$ cat src/rtl/uart_rx_packet_ctrl.sv
// Purpose: turns the UART receiver byte stream (SOF, LEN, payload, CHK) into checked packets on a valid/ready stream.
// Latency: pkt_valid rises the cycle after the CHK byte; one payload byte per cycle while pkt_ready is high.
// Backpressure: pkt_ready stalls the payload stream; rx bytes arriving while sending are dropped and flagged as overrun.
// Ports: clk/rst_n (async active-low); rx_data/rx_valid byte input; pkt_data/pkt_valid/pkt_last/pkt_ready payload stream;
//        pkt_ok/err_len/err_chk/err_timeout/overrun one-cycle status pulses; busy while a frame is in progress.
module uart_rx_packet_ctrl #(
    parameter int         MAX_LEN        = 16,
    parameter int         TIMEOUT_CYCLES = 1000,
    parameter logic [7:0] SOF_BYTE       = 8'hA5
) (
    input  logic       clk,
    input  logic       rst_n,
    input  logic [7:0] rx_data,
    input  logic       rx_valid,
    output logic [7:0] pkt_data,
    output logic       pkt_valid,
    output logic       pkt_last,
    input  logic       pkt_ready,
    output logic       pkt_ok,
    output logic       err_len,
    output logic       err_chk,
    output logic       err_timeout,
    output logic       overrun,
    output logic       busy
);

    localparam int               IDX_W     = (MAX_LEN > 1) ? $clog2(MAX_LEN) : 1;
    localparam int               TMO_W     = $clog2(TIMEOUT_CYCLES);
    localparam logic [7:0]       MAX_LEN_B = 8'(MAX_LEN);
    localparam logic [TMO_W-1:0] TMO_LAST  = TMO_W'(TIMEOUT_CYCLES - 1);

    typedef enum logic [2:0] {
        S_IDLE,
        S_LEN,
        S_PAYLOAD,
        S_CHK,
        S_SEND
    } state_t;

    state_t           state, state_nxt;
    logic [7:0]       len, chk, wr_idx, rd_idx;
    logic [TMO_W-1:0] tmo_cnt;
    logic [7:0]       pay_buf [MAX_LEN];

    logic ok_nxt, err_len_nxt, err_chk_nxt, err_tmo_nxt, ovr_nxt;
    logic mid_frame, tmo_exp;

    // The timer only runs between SOF and CHK; a byte on the expiry cycle wins.
    assign mid_frame = (state == S_LEN) || (state == S_PAYLOAD) || (state == S_CHK);
    assign tmo_exp   = !rx_valid && (tmo_cnt == TMO_LAST);

    // State register
    always_ff @(posedge clk or negedge rst_n) begin
        if (!rst_n) state <= S_IDLE;
        else        state <= state_nxt;
    end

    // Next-state and pulse decode
    always_comb begin
        state_nxt   = state;
        ok_nxt      = 1'b0;
        err_len_nxt = 1'b0;
        err_chk_nxt = 1'b0;
        err_tmo_nxt = 1'b0;
        ovr_nxt     = 1'b0;
        case (state)
            S_IDLE: begin
                if (rx_valid && rx_data == SOF_BYTE) state_nxt = S_LEN;
            end
            S_LEN: begin
                if (rx_valid) begin
                    if (rx_data == 8'd0 || rx_data > MAX_LEN_B) begin
                        err_len_nxt = 1'b1;
                        state_nxt   = S_IDLE;
                    end else begin
                        state_nxt = S_PAYLOAD;
                    end
                end else if (tmo_exp) begin
                    err_tmo_nxt = 1'b1;
                    state_nxt   = S_IDLE;
                end
            end
            S_PAYLOAD: begin
                if (rx_valid) begin
                    if (wr_idx == len - 8'd1) state_nxt = S_CHK;
                end else if (tmo_exp) begin
                    err_tmo_nxt = 1'b1;
                    state_nxt   = S_IDLE;
                end
            end
            S_CHK: begin
                if (rx_valid) begin
                    if (rx_data == chk) begin
                        ok_nxt    = 1'b1;
                        state_nxt = S_SEND;
                    end else begin
                        err_chk_nxt = 1'b1;
                        state_nxt   = S_IDLE;
                    end
                end else if (tmo_exp) begin
                    err_tmo_nxt = 1'b1;
                    state_nxt   = S_IDLE;
                end
            end
            S_SEND: begin
                // No receive buffering while draining: the byte is lost, SOF included.
                if (rx_valid) ovr_nxt = 1'b1;
                if (pkt_ready && pkt_last) state_nxt = S_IDLE;
            end
            default: state_nxt = S_IDLE;
        endcase
    end

    // Output decode
    always_comb begin
        busy      = (state != S_IDLE);
        pkt_valid = (state == S_SEND);
        pkt_data  = pkt_valid ? pay_buf[rd_idx[IDX_W-1:0]] : 8'd0;
        pkt_last  = pkt_valid && (rd_idx == len - 8'd1);
    end

    // Frame bookkeeping, timer and registered status pulses
    always_ff @(posedge clk or negedge rst_n) begin
        if (!rst_n) begin
            len         <= 8'd0;
            chk         <= 8'd0;
            wr_idx      <= 8'd0;
            rd_idx      <= 8'd0;
            tmo_cnt     <= '0;
            pkt_ok      <= 1'b0;
            err_len     <= 1'b0;
            err_chk     <= 1'b0;
            err_timeout <= 1'b0;
            overrun     <= 1'b0;
        end else begin
            pkt_ok      <= ok_nxt;
            err_len     <= err_len_nxt;
            err_chk     <= err_chk_nxt;
            err_timeout <= err_tmo_nxt;
            overrun     <= ovr_nxt;

            if (!mid_frame || rx_valid || state_nxt != state) tmo_cnt <= '0;
            else                                               tmo_cnt <= tmo_cnt + TMO_W'(1);

            case (state)
                S_LEN: if (rx_valid) begin
                    // Harmless on a rejected length: the frame is abandoned anyway.
                    len    <= rx_data;
                    chk    <= rx_data;
                    wr_idx <= 8'd0;
                end
                S_PAYLOAD: if (rx_valid) begin
                    chk    <= chk ^ rx_data;
                    wr_idx <= wr_idx + 8'd1;
                end
                S_CHK: if (rx_valid) rd_idx <= 8'd0;
                S_SEND: if (pkt_valid && pkt_ready) rd_idx <= rd_idx + 8'd1;
                default: ;
            endcase
        end
    end

    // Payload storage needs no reset; it is only read after being written.
    always_ff @(posedge clk) begin
        if (state == S_PAYLOAD && rx_valid) pay_buf[wr_idx[IDX_W-1:0]] <= rx_data;
    end

endmodule

$ cat config.mk
export PLATFORM = ihp-sg13g2
export DESIGN_NAME = uart_rx_packet_ctrl
export DESIGN_NICKNAME = d
export VERILOG_FILES = /design/src/rtl/uart_rx_packet_ctrl.sv
export SDC_FILE = /design/constraint.sdc
export NUM_CORES = 1
export LEC_CHECK = 0
export ABC_AREA = 1
export BUFFER_PORTS_ARGS = -buffer_cell sg13g2_buf_2
export CORE_UTILIZATION = 59
export DETAILED_ROUTE_END_ITERATION = 6
export PLACE_DENSITY = 0.78
export SYNTH_ARGS = -nofsm -noshare
export SYNTH_HDL_FRONTEND = slang
export SYNTH_SLANG_ARGS = --single-unit
$ cat constraint.sdc
create_clock -name clk -period 1.4 [get_ports clk]
set_input_delay 0.07 -clock clk [delete_from_list [all_inputs] [get_ports clk]]
set_output_delay 0.07 -clock clk [all_outputs]
set_load 0.1 [all_outputs]
==> metrics.cfg, run 1 <==
[timing]
worstMarginPinSlew_ns = 0.309
drv_fanout = 1
fin_crit_sh = 1.20
hold_viol_final = 0
finalSetupViolCount = 21
min_period_ns = 1.68
rsz0062_at_grt = yes
fin_ws_ns = -0.284
finalClockSkew_ns = 0.00625
fmax_mhz = 594
slew_violations = 0
max_slew_margin = 0.877

[clocking]
clock_sinks = 178
cts_buffers = 49
clk_latency_ns = 0.37
root_buffer = buf_8
clk_pin_slew_worst_paths_ns = 0.03
cts_max_level = 5
clk_path_buf_depth = 3
cts_tree = built

[worst_setup_path]
crit_type = reg2reg
cp.required_ns = 1.65
setup.worst_path.start = len[0]$_DFFE_PN0P_
end_kind = flop
reg2regPathDepth = 16
regToRegSetupSlack_ns = -0.28
r2r-start = len[0]$_DFFE_PN0P_
critical_path.startpoint_type = flop
crit_path_max_fanout = 5
r2r-end = state[2]$_DFF_PN0_
worstPathArrival_ns = 1.93

[floorplanning]
core-area_um2 = 26900
dieHeight_um = 201
initial_utilization = 0.605
die_area_um2 = 40400
n_tap_cell = 0
io_pins = 28
num_rows = 43
die_w_um = 201

[logic_synthesis]
avgSynthCellArea_um2 = 15.5
ys_seq_elements = 178
ys_seq_area_frac = 0.536
synth-warning-count = 1
syn-cell-area_um2 = 16300
ys_types = 30
synthesis.instances = 1048

[drt]
dr.pass1.iters = 4
via_per_inst = 6.01
routed-via-count = 8288
drtAntennaViolNets = 0
totalWireLength_um = 34300
wl_per_cell_um = 24.9
drc_errors = 0
first_iter_violations = 556

[final_layout]
drive_gt1_frac = 0.174
layout_common_cells = nand2_1 (189), dfrbpq_1 (173), o21ai_1 (172), tiehi (128), buf_1 (100)
final_common_cell = nand2_1
utilization = 0.789
syn2layout_area_growth_pct = 30.5
layout.nets = 1379
antennaDiodeCount = 0

[power]
powerDensity_nw_per_um2 = 792
total_power_w = 0.0168
max-vdd-ir-drop_uv = 12800
leakage_nw = 538

[worst_hold_path]
hold_class = in2reg
worstHoldStart = rx_data[1]
holdPathStages = 3
whs_endpoint = len[1]$_DFFE_PN0P_

[place]
routabilityCongestion = 0.449
dp_hpwl_um = 23300
port_buffers = 27

[status]
status = finished, violations left
violations = max-fanout violations, negative setup slack

[global_route]
grt_pass1_wl_um = 52300
gr-usage-all-layers = 0.112
antenna_found_initial = 0
grt_pass1_vias = 7945
grt.overflow.total = 0
grt_start_max_net_pins = 17

[run]
maxCapViolCount = 0

==> cell type report <==
class                      count  area, µm²
fill                        1011       5680
clock buffer                  49       1500
tie                          128        929
timing repair buffer         217       2880
clock inverter                14       76.2
sequential                   178       8730
multi-input combinational    729       6740
inverter                      64        372
==> Yosys cell counts, drive strengths merged <==
cell type	number	area, µm²
nor2	50	377
xnor2	23	334
a22oi	3	32.5
a21oi	51	463
nor4	6	65.3
nand3	80	726
xor2	13	189
nand4	6	65.3
o21ai	172	1560
mux2	4	72.6
a221oi	4	58.1
inv	64	352
nor3	13	132
tiehi	1	7.26
dfrbpq	178	8720
nand2	211	1570
nand2b	62	562
and2	3	27.2
a21o	8	102
buf	76	640
nor2b	20	218
==> critical path, cell delays in order, from the launching register on <==
cell and delay [ns]:
dfrbpq_2 0.20, nor2_2 0.09, nand3_1 0.11, buf_2 0.13, nand2_2 0.06, xnor2_1 0.08, nor3_2 0.09, nand2_2 0.07
nor3_2 0.14, buf_1 0.10, buf_2 0.07, buf_1 0.07, buf_1 0.07, buf_1 0.07, nand3_1 0.10, nand2_1 0.06
nand2b_1 0.06
==> power breakdown <==
group,switching [W],internal [W]
combinational,0.00190,0.00176
sequential,0.000300,0.00779
clock,0.00165,0.00342
total,0.00385,0.0130
==> per-layer routing <==
layer   track usage  vias to the layer above  wire length [µm]
Metal1            -                     4114                 -
Metal2        0.287                     3820             18000
Metal3        0.170                      348             14100
Metal4      0.00409                        6              2160
Metal5            0                        -                70
==> metrics by stage <==
stage / setup WS [ns] / instances / instance area, µm² / TNS, ns / hold slack (ns)
after floorplan: -0.0172 / 1175 / 17300 / -0.0318 / 0.167
after global placement: 0.0353 / 1269 / 18500 / 0 / 0.275
after detailed placement: -0.00215 / 1269 / 18500 / -0.00276 / 0.280
after CTS: -0.232 / 1366 / 20800 / -1.66 / 0.0199
after global routing: -0.365 / 1379 / 21200 / -4.59 / 0.0268
final: -0.284 / 1379 / 21200 / -2.38 / 0.0550
==> flip-flops by register name, summed over array words and instances, names as in the netlist <==
name	flops
pay_buf	128
tmo_cnt	10
chk	8
len	8
rd_idx	8
wr_idx	8
state	3
err_chk	1
err_len	1
err_timeout	1
overrun	1
pkt_ok	1
==> cell families after synthesis <==
logic type,synth area share
other cells,0.000446
compound gates,0.136
flops,0.536
buf+inv,0.0610
simple gates,0.230
mux,0.00446
xor+xnor,0.0321
==> worst max-delay path by stage <==
stage	cells past startpoint	endpoint	slack [ns]
2_1_floorplan	8	pkt_data[2]	-0.02
3_3_place_gp	10	pay_buf[8][2]$_DFFE_PP_	0.04
3_5_place_dp	12	tmo_cnt[0]$_DFF_PN0_	-0.002
4_1_cts	10	pkt_last	-0.23
5_1_grt	16	state[2]$_DFF_PN0_	-0.37
6_report	16	state[2]$_DFF_PN0_	-0.28
==> what timing repair did <==
item                       in CTS  in global routing
pin swaps                      41                 42
hold endpoints to repair       11                  0
hold buffers                    7                  0
setup endpoints to repair      25                 84
setup buffers                  29                 17
resized for setup              67                 49
No activity file was read; power rests on OpenSTA's default activity.
==> run 2: changes to the inputs <==
- CORE_UTILIZATION: 59 -> 55
- PLACE_DENSITY: 0.78 -> 0.77
- clock period: 1.4 -> 1.5 ns (I/O delays scaled with it)
==> run 2 against run 1 <==
Compared with the run above:
- the run still ends with max-fanout violations, negative setup slack unresolved
- count of clock-buffer cells in the layout is the same
- combinational power shrank 15%
- sequential share of layout area grew 1.3 points
- routed wire length shrank 5.7%
- power shrank 8.5%
- non-clock buffer count shrank 38
- sequential power shrank 6.9%
- worst hold slack lost 0.023 ns
- largest cell class unchanged
==> metrics.cfg, run 2 (synthesized netlist as in run 1, its figures left out) <==
[drt]
drt-metal2-wl_um = 17300  ; was 18,000 µm
wl_metal3_um = 13600  ; was 14,100 µm
first_iter_violations = 449  ; was 556
drc_errors = 0  ; unchanged
drtAntennaViolNets = 0  ; unchanged
routed-via-count = 7828  ; was 8,288
wl_metal4_um = 1470  ; was 2160 µm
dr.pass1.iters = 5  ; was 4
totalWireLength_um = 32300  ; was 34,300 µm
via_per_inst = 5.84  ; was 6.01
wl_per_cell_um = 24.1  ; was 24.9 µm

[final_layout]
layout_common_cells = nand2_1 (195), o21ai_1 (172), dfrbpq_1 (172), tiehi (128), buf_1 (83)  ; was nand2_1 (189), dfrbpq_1 (173), o21ai_1 (172), tiehi (128), buf_1 (100)
final_area_um2 = 20600  ; was 21,200 µm²
final_common_cell = nand2_1  ; unchanged
antennaDiodeCount = 0  ; unchanged
drive_gt1_frac = 0.150  ; was 0.174
layout.nets = 1341  ; was 1,379
nFillCells = 1333  ; was 1,011
utilization = 0.707  ; was 0.789
syn2layout_area_growth_pct = 26.7  ; was 30.5%
largest_register_ffs = 128  ; unchanged
fin_cells = 1341  ; was 1,379

[clocking]
clk_path_buf_depth = 3  ; unchanged
root_buffer = buf_8  ; unchanged
clk_pin_slew_worst_paths_ns = 0.03  ; about the same
cts_max_level = 5  ; unchanged
cts_buffers = 49  ; unchanged
cts_tree = built  ; unchanged
clock_sinks = 178  ; unchanged
clk_latency_ns = 0.37  ; about the same

[timing]
finalSetupTns_ns = -1.06  ; was -2.38 ns
fin_crit_sh = 1.12
hold_viol_final = 0  ; unchanged
fin_ws_ns = -0.175  ; was -0.284 ns
fmax_mhz = 597
finalSetupViolCount = 9  ; was 21
max_slew_margin = 0.857  ; was 0.877
min_period_ns = 1.67
finalClockSkew_ns = 0.00798  ; was 0.00625 ns
worstMarginPinSlew_ns = 0.358  ; was 0.309 ns
drv_fanout = 1  ; unchanged
slew_violations = 0  ; unchanged
rsz0062_at_grt = yes  ; unchanged

[global_route]
gr-usage-all-layers = 0.100  ; was 0.112
grt_pass1_wl_um = 49600  ; was 52,300 µm
antenna_found_initial = 0  ; unchanged
grt_start_max_net_pins = 17  ; unchanged
grt.overflow.total = 0  ; unchanged
grt_pass1_vias = 7750  ; was 7,945

[floorplanning]
die_area_um2 = 42800  ; was 40,400 µm²
core-area_um2 = 29100  ; was 26,900 µm²
n_tap_cell = 0  ; unchanged
initial_utilization = 0.558  ; was 0.605
io_pins = 28  ; unchanged
num_rows = 45  ; was 43
die_w_um = 207  ; was 201 µm
dieHeight_um = 207  ; was 201 µm

[power]
powerDensity_nw_per_um2 = 746  ; was 792 nW/µm²
max-vdd-ir-drop_uv = 11500  ; was 12,800 µV
leakage_nw = 680  ; was 538 nW

[worst_hold_path]
holdPathStages = 3  ; unchanged
hold_class = in2reg  ; unchanged
whs_endpoint = len[2]$_DFFE_PN0P_  ; was len[1]$_DFFE_PN0P_
worstHoldStart = rx_data[2]  ; was rx_data[1]

[place]
routabilityCongestion = 0.457  ; was 0.449
dp_hpwl_um = 23500  ; was 23,300 µm
port_buffers = 27  ; unchanged
place_area_um2 = 18300  ; was 18,500 µm²
place_inst = 1252  ; was 1,269

[worst_setup_path]
cp.required_ns = 1.42  ; was 1.65 ns
regToRegSetupSlack_ns = 0.08  ; was -0.28 ns
reg2regPathDepth = 11  ; was 16
crit_path_max_fanout = 5  ; unchanged
r2r-start = state[2]$_DFF_PN0_  ; was len[0]$_DFFE_PN0P_
crit_type = reg2out  ; was reg2reg
r2r-end = pay_buf[2][2]$_DFFE_PP_  ; was state[2]$_DFF_PN0_
critical_path.startpoint_type = flop  ; unchanged
end_kind = output pin  ; was flop
worstPathArrival_ns = 1.60  ; was 1.93 ns

[run]
maxCapViolCount = 0  ; unchanged

[status]
status = finished, violations left  ; unchanged
violations = max-fanout violations, negative setup slack  ; unchanged

==> run 2: cell types whose count changed in the layout (fill, tap and decap cells not counted), sizes merged <==
cell,delta
dlygate4sd3,+2
buf,-40
==> run 2: how the worst max path moves through the flow <==
stage / startpoint / to / slack [ns] / depth (start not counted)
after floorplan: state[0]$_DFF_PN0_ / rd_idx[1]$_DFFE_PN0P_ / 0.005 / 10
after global placement: state[2]$_DFF_PN0_ / pay_buf[2][4]$_DFFE_PP_ / 0.05 / 8
after detailed placement: state[2]$_DFF_PN0_ / pay_buf[2][2]$_DFFE_PP_ / 0.04 / 9
after CTS: rd_idx[0]$_DFFE_PN0P_ / pkt_data[7] / -0.18 / 9
after global routing: len[1]$_DFFE_PN0P_ / pkt_last / -0.26 / 10
final: rd_idx[0]$_DFFE_PN0P_ / pkt_data[6] / -0.17 / 10
==> run 2: power breakdown <==
group          switching [W]  internal, W
clock network        0.00155      0.00319
registers           0.000269      0.00727
logic                0.00168      0.00142
total                0.00350       0.0119
==> run 2: final cells by class <==
cell class                 count  area (µm²)  share of cell area
clock buffer                  49        1500              0.0730
clock inverter                14        76.2             0.00370
inverter                      64         367              0.0178
multi-input combinational    729        6680               0.324
sequential                   178        8730               0.424
tie                          128         929              0.0451
timing repair buffer         179        2320               0.113
==> run 2: what timing repair did <==
item,4_1_cts,5_1_grt
hold endpoints to repair,17,0
pin swaps,13,26
setup buffers,6,12
setup endpoints to repair,9,77
hold buffers,9,0
gates resized for setup,36,51
==> run 2: metrics by stage <==
step / power [W] / hold slack [ns] / setup slack (ns)
2_1_floorplan: 0.00919 / 0.172 / 0.00499
5_1_grt: 0.0159 / 0.0411 / -0.261
6_report: 0.0154 / 0.0320 / -0.175
4_1_cts: 0.0150 / 0.0121 / -0.182
3_3_place_gp: 0.0101 / 0.275 / 0.0505
3_5_place_dp: 0.0101 / 0.279 / 0.0352
==> run 2: critical path: stages (launching register included) <==
cell and delay, ns:
dfrbpq_2 0.24, inv_4 0.05, buf_2 0.08, nor2_2 0.09, buf_2 0.11, a22oi_1 0.06
nand2b_1 0.09, o21ai_1 0.07, o21ai_1 0.16, a21oi_2 0.14, buf_16 0.13
==> run 2: metal layers <==
layer | GRT usage | part of all wire | up-vias
Metal1 | - | - | 4037
Metal2 | 0.252 | 0.53 | 3541
Metal3 | 0.155 | 0.42 | 246
Metal4 | 0.00301 | 0.046 | 4
Metal5 | 0 | 0.00093 | -
==> run 3: changes to the inputs <==
- SETUP_SLACK_MARGIN: not set -> 0.3
- SLEW_MARGIN: not set -> 40
==> run 3 against run 2 <==
Compared with the run above:
- the run still ends with max-fanout violations, negative setup slack unresolved
- worst hold slack better by 0.00085 ns
- sequential power grew 0.9%
- sequential share of layout area is 3.9 points lower
- routed wire length is 30% higher
- setup slack lost 0.10 ns
- final cell count increased by 4.4%
- core utilization increased by 7.1 points
- maximum frequency fell by 5.7%
- combinational power grew 16%
- critical path depth is the same
==> metrics.cfg, run 3 (synthesized netlist as in run 1, its figures left out) <==
[floorplanning]
num_rows = 45  ; unchanged
core-area_um2 = 29100  ; unchanged
n_tap_cell = 0  ; unchanged
initial_utilization = 0.558  ; unchanged
io_pins = 28  ; unchanged
die_area_um2 = 42800  ; unchanged
die_w_um = 207  ; unchanged
dieHeight_um = 207  ; unchanged

[final_layout]
largest_register_ffs = 128  ; unchanged
final_common_cell = o21ai_1  ; was nand2_1
layout.nets = 1400  ; was 1,341
syn2layout_area_growth_pct = 39.4  ; was 26.7%
layout_common_cells = o21ai_1 (172), dfrbpq_1 (170), nand2_1 (139), tiehi (128), buf_8 (101)  ; was nand2_1 (195), o21ai_1 (172), dfrbpq_1 (172), tiehi (128), buf_1 (83)
antennaDiodeCount = 0  ; unchanged
drive_gt1_frac = 0.257  ; was 0.150

[worst_setup_path]
path_common_cell = nor2_1
reg2regPathDepth = 15  ; was 11
cpPeakStageDelay_ns = 0.21  ; was 0.24 ns
crit_path_end = pkt_last  ; was pkt_data[6]
cp_num_buf_inv = 1  ; was 4
critPathTopFamily = simple AND/OR/NAND/NOR gates  ; was compound AO/OA/AOI/OAI gates
regToRegSetupSlack_ns = -0.23  ; was 0.08 ns
path_depth = 10  ; unchanged
r2r-end = tmo_cnt[5]$_DFF_PN0_  ; was pay_buf[2][2]$_DFFE_PP_
slowest_stage = nand3_1  ; was dfrbpq_2
crit_path_max_fanout = 4  ; was 5
worstPathArrival_ns = 1.70  ; was 1.60 ns
cp.required_ns = 1.42  ; about the same
end_kind = output pin  ; unchanged
crit_type = reg2out  ; unchanged
critical_path.startpoint_type = flop  ; unchanged
r2r-start = len[0]$_DFFE_PN0P_  ; was state[2]$_DFF_PN0_
setup.worst_path.start = len[0]$_DFFE_PN0P_  ; was rd_idx[0]$_DFFE_PN0P_
path_cells = nor2_2 -> nand3_1 -> nor2_1 -> nand2b_1 -> nand2_1 -> nand2_2 -> xor2_1 -> nor2_1 -> and2_2 -> buf_16  ; was inv_4 -> buf_2 -> nor2_2 -> buf_2 -> a22oi_1 -> nand2b_1 -> o21ai_1 -> o21ai_1 -> a21oi_2 -> buf_16

[timing]
fmax_mhz = 563  ; was 597 MHz
finalSetupTns_ns = -3.55  ; was -1.06 ns
hold_viol_final = 0  ; unchanged
fin_crit_sh = 1.18  ; was 1.12
worstMarginPinSlew_ns = 0.362  ; was 0.358 ns
fin_ws_ns = -0.276  ; was -0.175 ns
holdWs_ns = 0.0329  ; was 0.0320 ns
rsz0062_at_grt = yes  ; unchanged
max_slew_margin = 0.856  ; was 0.857
min_period_ns = 1.78  ; was 1.67 ns
drv_fanout = 1  ; unchanged
finalClockSkew_ns = 0.00714  ; was 0.00798 ns
slew_violations = 0  ; unchanged
finalSetupViolCount = 21  ; was 9

[power]
leakage_nw = 633  ; was 680 nW
max-vdd-ir-drop_uv = 7020  ; was 11,500 µV
powerDensity_nw_per_um2 = 707  ; was 746 nW/µm²

[drt]
wl_metal3_um = 15900  ; was 13,600 µm
first_iter_violations = 885  ; was 449
routed-via-count = 9016  ; was 7,828
drtAntennaViolNets = 0  ; unchanged
dr.pass1.iters = 5  ; unchanged
wl_per_cell_um = 30.1  ; was 24.1 µm
drc_errors = 0  ; unchanged
totalWireLength_um = 42100  ; was 32,300 µm
via_per_inst = 6.44  ; was 5.84
wl_metal4_um = 5490  ; was 1470 µm
drt-metal2-wl_um = 20600  ; was 17,300 µm

[global_route]
grt_pass1_vias = 8061  ; was 7,750
grt_pass1_wl_um = 54300  ; was 49,600 µm
grt.overflow.total = 0  ; unchanged
antenna_found_initial = 0  ; unchanged
gr-usage-all-layers = 0.110  ; was 0.100
grt_start_max_net_pins = 17  ; unchanged

[clocking]
clock_sinks = 178  ; unchanged
cts_buffers = 49  ; unchanged
cts_max_level = 5  ; unchanged
clk_pin_slew_worst_paths_ns = 0.03  ; about the same
clk_latency_ns = 0.37  ; about the same
cts_tree = built  ; unchanged
clk_path_buf_depth = 3  ; unchanged
root_buffer = buf_8  ; unchanged

[place]
dp_hpwl_um = 23700  ; was 23,500 µm
routabilityCongestion = 0.450  ; was 0.457
port_buffers = 27  ; unchanged

[status]
violations = max-fanout violations, negative setup slack  ; unchanged
status = finished, violations left  ; unchanged

[worst_hold_path]
hold_class = in2reg  ; unchanged

[run]
maxCapViolCount = 0  ; unchanged

## run 3: cell types whose count changed in the layout (fill, tap and decap cells not counted), sizes merged
cell,previous run,this run
buf,219,281
dlygate4sd2,0,1
dlygate4sd3,9,5
## run 3: per-layer routing
metal   up-vias  track usage  part of all wire
Metal2     4209        0.285              0.49
Metal3      630        0.164              0.38
Metal4       13      0.00488              0.13
Metal5        -            0            0.0021
Metal1     4164            -                 -
## run 3: timing repair
item / 4_1_cts / 5_1_grt
hold buffers: 6 / 0
pin swaps: 44 / 48
setup buffers: 43 / 37
hold endpoints to repair: 11 / 0
resized for setup: 173 / 178
endpoints found under the setup margin: 153 / 173
cloned: 0 / 0
## run 3: power by group
group          switching (W)  total [W]  internal (W)
Clock                0.00164    0.00483       0.00319
Combinational        0.00197    0.00360       0.00163
Sequential          0.000337    0.00760       0.00727
Total                0.00394     0.0160        0.0121
## run 3: final cells by class
class / count / area [µm²]
Clock buffer: 49 / 1500
Clock inverter: 14 / 76.2
Fill cell: 1031 / 6460
Inverter: 64 / 408
Multi-Input combinational cell: 729 / 7000
Sequential cell: 178 / 8730
Tie cell: 128 / 929
Timing Repair Buffer: 238 / 4030
## run 3: metrics by stage
stage	total power [W]	utilization	setup WS, ns	instance area [µm²]	cells
final	0.0160	0.778	-0.276	22700	1400
after global routing	0.0165	0.778	-0.379	22700	1400
after CTS	0.0151	0.727	-0.145	21200	1363
after detailed placement	0.0100	0.625	0.0442	18200	1251
after global placement	0.00994	0.625	0.0893	18200	1251
after floorplan	0.00930	-	0.176	17400	1175
## run 3: worst min-delay path by stage
stage | cells past startpoint | start | end | slack [ns]
floorplan | 0 | rst_n | chk[0]$_DFFE_PN0P_ | 0.17
global placement | 2 | pay_buf[6][4]$_DFFE_PP_ | pay_buf[6][4]$_DFFE_PP_ | 0.28
detailed placement | 2 | pay_buf[0][4]$_DFFE_PP_ | pay_buf[0][4]$_DFFE_PP_ | 0.28
CTS | 3 | rx_data[1] | len[1]$_DFFE_PN0P_ | 0.002
global route | 3 | rx_data[6] | len[6]$_DFFE_PN0P_ | 0.01
finish | 3 | rx_data[5] | len[5]$_DFFE_PN0P_ | 0.03
## run 3: tightest hold or removal path: cells and delay by family
family	cells	cell delay [ns]
buffers and inverters	2	0.19
AO/OA/AOI/OAI	1	0.10
